<file path="src/rtl/fetch_pkg.sv">
// fetch_pkg: shared types and constants for the instruction fetch unit.
package fetch_pkg;
   localparam int PC_W = 64;
   localparam int INSTR_BYTES = 4;
   localparam logic [31:0] NOP_INSTR = 32'h0000_0013;
   typedef enum logic [1:0] {S_IDLE, S_FETCH, S_HOLD} fetch_state_t;
   typedef struct packed {
      logic [PC_W-1:0] pc;
      logic [31:0]     instr;
   } fetch_entry_t;
endpackage

</file>
<file path="src/rtl/fetch_buffer.sv">
// fetch_buffer: synchronous FIFO of fetched {pc, instr} entries with flush.
module fetch_buffer
   import fetch_pkg::*;
#(
   parameter int DEPTH = 2,
   localparam int CW = $clog2(DEPTH + 1)
) (
   input  logic         clk,
   input  logic         reset,
   input  logic         push,
   input  logic         pop,
   input  logic         flush,
   input  fetch_entry_t din,
   output logic         full,
   output logic         empty,
   output logic [CW-1:0] count,
   output fetch_entry_t head
);
   localparam int PW = $clog2(DEPTH);
   fetch_entry_t  mem_q [DEPTH];
   logic [PW-1:0] wr_q, rd_q;
   logic [CW-1:0] cnt_q;
   logic          do_push, do_pop;
   assign full    = cnt_q == CW'(DEPTH);
   assign empty   = cnt_q == '0;
   assign count   = cnt_q;
   assign head    = mem_q[rd_q];
   assign do_push = push && !full;
   assign do_pop  = pop && !empty;
   always_ff @(posedge clk)
      if (!reset || flush) begin
         wr_q  <= '0;
         rd_q  <= '0;
         cnt_q <= '0;
      end else begin
         if (do_push) wr_q <= wr_q + 1'b1;
         if (do_pop) rd_q <= rd_q + 1'b1;
         cnt_q <= cnt_q + CW'(do_push) - CW'(do_pop);
      end
   always_ff @(posedge clk)
      if (do_push) mem_q[wr_q] <= din;
endmodule

</file>
<file path="src/rtl/instr_fetch_unit.sv">
// instr_fetch_unit: owns the PC, fetches from instruction memory and buffers {pc, instr} for decode.
module instr_fetch_unit
   import fetch_pkg::*;
#(
   parameter logic [63:0] RESET_PC  = 64'h0,
   parameter int          BUF_DEPTH = 2,
   parameter int          ADDR_W    = 64
) (
   input  logic              clk,
   input  logic              reset,
   output logic [ADDR_W-1:0] mem_addr,
   output logic              MemRead,
   input  logic [31:0]       instr,
   input  logic              instr_valid,
   input  logic              redirect_valid,
   input  logic [ADDR_W-1:0] redirect_pc,
   output logic              if_valid,
   input  logic              if_ready,
   output logic [ADDR_W-1:0] if_pc,
   output logic [31:0]       if_instr,
   output logic              misalign_err
);
   localparam int CW = $clog2(BUF_DEPTH + 1);
   fetch_state_t      state_q;
   logic [ADDR_W-1:0] pc_q;
   logic              err_q, full, empty, push, pop, will_fill;
   logic [CW-1:0]     count;
   fetch_entry_t      din, head;
   assign mem_addr     = pc_q;
   assign MemRead      = state_q == S_FETCH && !full && !redirect_valid;
   assign push         = MemRead && instr_valid;
   assign pop          = if_valid && if_ready && !redirect_valid;
   assign will_fill    = !pop && (full || (push && count == CW'(BUF_DEPTH - 1)));
   assign din          = {PC_W'(pc_q), instr};
   assign if_valid     = !empty;
   assign if_pc        = head.pc[ADDR_W-1:0];
   assign if_instr     = if_valid ? head.instr : NOP_INSTR;
   assign misalign_err = err_q;
   fetch_buffer #(.DEPTH(BUF_DEPTH)) u_buf (
      .clk   (clk),
      .reset (reset),
      .push  (push),
      .pop   (pop),
      .flush (redirect_valid),
      .din   (din),
      .full  (full),
      .empty (empty),
      .count (count),
      .head  (head)
   );
   // Redirect wins over everything: it flushes the buffer and restarts fetch at the aligned target.
   always_ff @(posedge clk)
      if (!reset) begin
         state_q <= S_IDLE;
         pc_q    <= ADDR_W'(RESET_PC);
         err_q   <= 1'b0;
      end else if (redirect_valid) begin
         state_q <= S_FETCH;
         pc_q    <= {redirect_pc[ADDR_W-1:2], 2'b00};
         err_q   <= err_q || redirect_pc[1:0] != 2'b00;
      end else begin
         if (push) pc_q <= pc_q + ADDR_W'(INSTR_BYTES);
         state_q <= state_q == S_IDLE ? S_FETCH :
                    state_q == S_HOLD ? (pop ? S_FETCH : S_HOLD) :
                    (will_fill ? S_HOLD : S_FETCH);
      end
endmodule

</file>
<file path="config.mk">
export PLATFORM = ihp-sg13g2
export DESIGN_NAME = instr_fetch_unit
export DESIGN_NICKNAME = d
export VERILOG_FILES = /design/src/rtl/fetch_pkg.sv /design/src/rtl/fetch_buffer.sv /design/src/rtl/instr_fetch_unit.sv
export SDC_FILE = /design/constraint.sdc
export NUM_CORES = 1
export LEC_CHECK = 0
export ABC_AREA = 0
export BUFFER_PORTS_ARGS = -buffer_cell sg13g2_buf_2
export CAP_MARGIN = 15
export CORE_MARGIN = 30
export CORE_UTILIZATION = 50
export CTS_BUF_LIST = sg13g2_buf_4
export DETAILED_ROUTE_END_ITERATION = 8
export PLACE_DENSITY = 0.81
export SLEW_MARGIN = 20
export SYNTH_ARGS = -nofsm -noshare
export SYNTH_HDL_FRONTEND = slang
export SYNTH_SLANG_ARGS = --single-unit
</file>
<file path="constraint.sdc">
create_clock -name clk -period 2.27 [get_ports clk]
set_clock_uncertainty 0.15 [all_clocks]
set_input_delay 0.1135 -clock clk [delete_from_list [all_inputs] [get_ports clk]]
set_output_delay 0.1135 -clock clk [all_outputs]
set_load 0.05 [all_outputs]
</file>
==> metrics.md, run 1 <==
| Metric | Value |
|---|---|
| Design Area, Final | `30400 um2` |
| Die Y-Extent | `278 um` |
| CP top delay family | `buffers and inverters` |
| Kind of critical path | `flip-flop to flip-flop` |
| WP buf/inv | `4` |
| Final TNS setup | `0 ns` |
| Multi-input logic area | `9650 um2` |
| Post-synthesis cell type count | `37` |
| Proportion of layout cells with a drive suffix above 1 | `0.183` |
| DRT Pass-1 Iters | `5` |
| Diode count | `0` |
| # IOs | `264` |
| Max_cap viols | `0` |
| DP HPWL | `45.6 mm` |
| Initial antenna violation count | `0` |
| Count leader, synth | `dfrbpq_1` |
| Synth top area share | `0.533` |
| Top_reg_cell synth | `dfrbpq_1` |
| Starting DRT DRC Count | `669` |
| Die width | `278 um` |
| Min-delay src | `instr_valid` |
| Worst Setup SP | `state_q[0]$_SDFF_PN0_` |
| Total CTS buffers | `55` |
| Syn Inst Count | `1213` |
| Remaining antenna violation count | `0` |
| Part of the cycle the worst path needs | `0.919` |
| Max transition margin | `0.787` |
| Via count | `11200` |
| Total grt overflow | `0` |
| Metal4 wire length | `2.52 mm` |
| Fin crit period | `2.09 ns` |
| # port buffers | `259` |
| RSZ-0062 raised after global routing | `false` |
| Flop2flop setup slack | `0.18 ns` |
| Crit path DAT | `2.19 ns` |
| Gpl congestion | `0.578` |
| Core ar. | `46800 um2` |
| Clock transition at path regs | `0.05 ns` |
| Final wirelength | `59.5 mm` |
| DIE AREA | `77100 um2` |
| Status | `finished clean` |
| Synth cell count leaders | `258 x dfrbpq_1, 241 x mux2_1, 116 x nand2_1` |
| Post-layout net count | `1995` |
| Avg Cell Area, Syn | `19.5 um2` |
| Synth Register Bits | `258` |
| Vias in the first global route | `11500` |
| Root buffer cell | `buf_4` |
| Sequential share of the synthesized area | `0.533` |
| Fmax | `480 MHz` |
| DR vias/cell | `5.85` |
| Final Slew Violations | `0` |
| Worst reg2reg startpoint | `state_q[0]$_SDFF_PN0_` |
| Routed WL per cell | `30.9 um` |
| Crit-path slowest cell | `dlygate4sd3_1` |
| Total power | `10.6 mW` |
| Ranking of synthesized cells by area | `dfrbpq_1 53%, mux2_1 18%, nand2_1 3.6%` |
| Power Density | `349 nW/um2` |
| # fillers | `2206` |
| CTS Buffer Depth | `3` |
| H-tree Lvls | `3` |
| Mapped Area | `23700 um2` |
| Pin count of the biggest net entering global routing | `9` |
| Max Fanout on Critical Path | `6` |
| Final Hold Vio Count | `0` |
| Total GRT Usage | `0.0985` |
| Tap Count | `0` |
| Max incr delay on CP | `0.37 ns` |
| CTS Hold Bufs | `100` |
| Post-CTS resize count | `0` |
| Hold WC Path Type | `primary input to flip-flop` |
| Peak VDD IR | `3.62 mV` |
| Area grow syn2layout | `28.1%` |
| Metal3 Wirelength | `26.8 mm` |
| Clock sink count | `258` |
| Most frequent CP cell | `buf_1` |
| Worst path cell trace | `nor2b_1 -> nand4_1 -> buf_1 -> buf_1 -> buf_1 -> a22oi_1 -> nand2b_1 -> dlygate4sd3_1 -> o21ai_1` |
| Wire length on Metal2 | `30.1 mm` |
| Max-fanout violation count | `0` |
| Register area | `12600 um2` |
| Worst-Margin Slew | `0.533 ns` |
| Setup violators final | `0` |
| DRC | `0` |
| Synth warn | `1` |
| Worst EP required | `2.38 ns` |
| Post-DP Area | `27700 um2` |
| Starting Density | `0.506` |
| Startpoint Class | `flip-flop` |
| Largest area contributor in the netlist | `dfrbpq_1` |
| Setup Fix Bufs, Post-CTS | `0` |
| CTS tree | `done` |
| First-pass GRT wire length | `87.5 mm` |
| Clk Latency, worst-skew pair | `0.39 ns` |
| Crit. End Element | `flip-flop` |
| Rows | `57` |
| Leakage | `1240 nW` |
-- worst register-to-register path, stage delays in order, from the launching register on --
cell	delay, ns
dfrbpq_1	0.22
nor2b_1	0.17
nand4_1	0.31
buf_1	0.19
buf_1	0.15
buf_1	0.15
a22oi_1	0.12
nand2b_1	0.09
dlygate4sd3_1	0.37
o21ai_1	0.04
-- power by group --
part / switching, mW / internal, mW
Clock: 1.14 / 0.967
Combinational: 0.904 / 0.640
Sequential: 0.202 / 6.73
Total: 2.25 / 8.34
-- cells by family after synthesis --
logic type,share of synthesized area
other,0.000612
multiplexers,0.187
AND/OR/NAND/NOR,0.134
XOR/XNOR,0.00857
flip-flops,0.533
buffers and inverters,0.0588
AO/OA/AOI/OAI,0.0777
-- flip-flops by register name (all words and copies together) (netlist names), named ones only --
| register | flops |
|---|---|
| u_buf.rd_q | 1 |
| misalign_err | 1 |
| u_buf.wr_q | 1 |
| state_q | 2 |
| u_buf.mem_q | 188 |
| u_buf.count | 2 |
| mem_addr | 62 |
-- layout by cell type (no fill, tap or decap), types with 61 or more instances in the layout --
cell type,instances
a21oi_1,75
buf_1,115
buf_2,269
buf_4,61
dfrbpq_1,258
dlygate4sd3_1,100
mux2_1,241
nand2_1,116
o21ai_1,62
tiehi,258
-- metrics by stage --
stage | instances | setup WS (ns) | utilization | hold slack (ns)
4_1_cts | 1922 | 0.217 | 0.648 | 0.0564
2_1_floorplan | 1473 | 0.454 | - | 0.0734
3_3_place_gp | 1737 | 0.362 | 0.592 | 0.124
5_1_grt | 1922 | 0.0731 | 0.648 | 0.0726
3_5_place_dp | 1737 | 0.310 | 0.592 | 0.127
6_report | 1922 | 0.185 | 0.648 | 0.0938
-- path summary, 6_finish.rpt --
check,to,depth (start not counted)
worst max-delay path,mem_addr[26]$_SDFFE_PN0P_,9
worst min-delay path,u_buf.wr_q$_SDFFE_PP0P_,5
worst max register to register,mem_addr[26]$_SDFFE_PN0P_,9
worst min register to register,u_buf.mem_q[1][63]$_DFFE_PP_,2
-- layout make-up --
type,count,share of cell area
multi-input cells,800,0.318
repair buffers,490,0.165
clock buffers,57,0.0273
tie cells,262,0.0626
inverters,27,0.00484
flip-flops and latches,258,0.416
clock inverters,28,0.00556
-- layer usage --
metal | share of wire | GRT usage | vias up
Metal3 | 0.45 | 0.159 | 391
Metal5 | 0.0013 | 0 | -
Metal2 | 0.51 | 0.241 | 5251
Metal1 | - | - | 5588
Metal4 | 0.042 | 0.00278 | 16
No activity file was read; power rests on OpenSTA's default activity.
==> run 2: changes to the inputs <==
REMOVE_ABC_BUFFERS = 1   (was default)
==> metrics.md, run 2 (same netlist as run 1, synthesis figures left out) <==
| Metric | Value |
|---|---|
| # IOs | `264` |
| Pin count of the biggest net entering global routing | `9` |
| Kind of critical path | `flip-flop to flip-flop` |
| Part of the cycle the worst path needs | `0.936` |
| # fillers | `2196` |
| Crit path DAT | `2.24 ns` |
| Core ar. | `46800 um2` |
| Hold WC Path Type | `primary input to flip-flop` |
| Via count | `11100` |
| RSZ-0062 raised after global routing | `false` |
| Proportion of layout cells with a drive suffix above 1 | `0.183` |
| CTS Buffer Depth | `3` |
| Final wirelength | `60.5 mm` |
| DRC | `0` |
| Final Slew Violations | `0` |
| Fin cells | `1935` |
| Worst EP required | `2.38 ns` |
| CTS tree | `done` |
| Initial antenna violation count | `0` |
| Peak VDD IR | `7.32 mV` |
| Total CTS buffers | `55` |
| Hold_ws | `0.0412 ns` |
| DP HPWL | `46.6 mm` |
| # port buffers | `259` |
| CP top delay family | `buffers and inverters` |
| Crit. End Element | `flip-flop` |
| Most frequent CP cell | `nor2_1` |
| Root buffer cell | `buf_4` |
| Metal3 Wirelength | `27.5 mm` |
| Fin crit period | `2.13 ns` |
| H-tree Lvls | `3` |
| Top Layer Used | `Metal5` |
| Post-DP Area | `27800 um2` |
| Gpl congestion | `0.570` |
| Wire length on Metal2 | `30.4 mm` |
| DR vias/cell | `5.75` |
| Die Y-Extent | `278 um` |
| DRT Pass-1 Iters | `5` |
| Setup violators final | `0` |
| Power Density | `348 nW/um2` |
| Remaining antenna violation count | `0` |
| Final Core Density | `0.651` |
| Final Hold Vio Count | `0` |
| Crit-path slowest cell | `dlygate4sd3_1` |
| Vias in the first global route | `11500` |
| Diode count | `0` |
| Largest register FFs | `188` |
| Tap Count | `0` |
| Design Area, Final | `30500 um2` |
| Rows | `57` |
| Starting Density | `0.506` |
| Post-Place Cells | `1743` |
| Final TNS setup | `0 ns` |
| Most frequent cells in the layout | `274 x buf_2, 258 x dfrbpq_1, 258 x tiehi` |
| Clock transition at path regs | `0.04 ns` |
| DIE AREA | `77100 um2` |
| Max transition margin | `0.833` |
| Most common cell after layout, fill and taps aside | `buf_2` |
| Starting DRT DRC Count | `507` |
| Total GRT Usage | `0.100` |
| Fmax | `471 MHz` |
| Worst-Margin Slew | `0.420 ns` |
| Startpoint Class | `flip-flop` |
| Worst path cell trace | `nand2b_1 -> nand4_1 -> buf_1 -> buf_2 -> nor3_2 -> nor2_1 -> a22oi_1 -> nor2_1 -> dlygate4sd3_1` |
| Max_cap viols | `0` |
| Status | `finished clean` |
| Post-layout net count | `2007` |
| Most flops, register | `u_buf.mem_q` |
| Die width | `278 um` |
| Routed WL per cell | `31.2 um` |
| Max Fanout on Critical Path | `8` |
| Clk Latency, worst-skew pair | `0.40 ns` |
| Total grt overflow | `0` |
| Post-CTS resize count | `0` |
| Area grow syn2layout | `28.6%` |
| Max incr delay on CP | `0.39 ns` |
| Leakage | `1230 nW` |
| Metal4 wire length | `2.47 mm` |
| First-pass GRT wire length | `88.6 mm` |
| Max-fanout violation count | `0` |
| WP buf/inv | `3` |
| Clock sink count | `258` |
[run 2: cell count changes in the layout (fill, tap and decap cells not counted)]
| cell | delta |
|---|---|
| buf_1 | +4 |
| inv_4 | -1 |
| inv_1 | +2 |
| dlygate4sd3_1 | +4 |
| buf_4 | -1 |
| buf_2 | +5 |
[run 2: path summary, 6_finish.rpt]
path | startpoint | to | slack (ns) | depth (start not counted)
max | u_buf.count[0]$_SDFF_PP0_ | mem_addr[13]$_SDFFE_PN0P_ | 0.14 | 9
min | instr_valid | mem_addr[59]$_SDFFE_PN0P_ | 0.04 | 5
max reg2reg | u_buf.count[0]$_SDFF_PP0_ | mem_addr[13]$_SDFFE_PN0P_ | 0.14 | 9
min reg2reg | u_buf.mem_q[1][63]$_DFFE_PP_ | u_buf.mem_q[1][63]$_DFFE_PP_ | 0.14 | 2
[run 2: area by class of cell]
cell class	count	area, um2	share of cell area
clock inverter	29	169	0.00554
clock buffer	57	827	0.0271
sequential	258	12600	0.415
inverter	27	147	0.00482
tie	262	1900	0.0624
multi-input combinational	800	9650	0.317
timing repair buffer	502	5140	0.169
[run 2: report_power, final]
| part | switching, mW | internal, mW |
|---|---|---|
| Combinational | 0.916 | 0.645 |
| Sequential | 0.198 | 6.73 |
| Clock | 1.15 | 0.966 |
[run 2: per-layer routing]
metal | up-vias | global-route usage
Metal1 | 5618 | -
Metal2 | 5211 | 0.243
Metal3 | 296 | 0.162
Metal4 | 5 | 0.00367
Metal5 | - | 0
[run 2: timing repair]
action,CTS,global route
endpoints found under the setup margin,0,2
setup buffers,0,2
hold endpoints to repair,133,0
hold buffers,104,0
[run 2: worst register-to-register path, stage by stage, from the launching register on]
cell and delay [ns]:
dfrbpq_1 0.24, nand2b_1 0.14, nand4_1 0.22, buf_1 0.20
buf_2 0.17, nor3_2 0.20, nor2_1 0.14, a22oi_1 0.11
nor2_1 0.05, dlygate4sd3_1 0.39
[run 2: through the flow]
step	setup WS, ns	total power, mW
final	0.145	10.6
after global routing	0.00262	10.9
after CTS	0.0848	10.6
after detailed placement	0.293	8.43
after global placement	0.333	8.38
after floorplan	-3.65	7.95
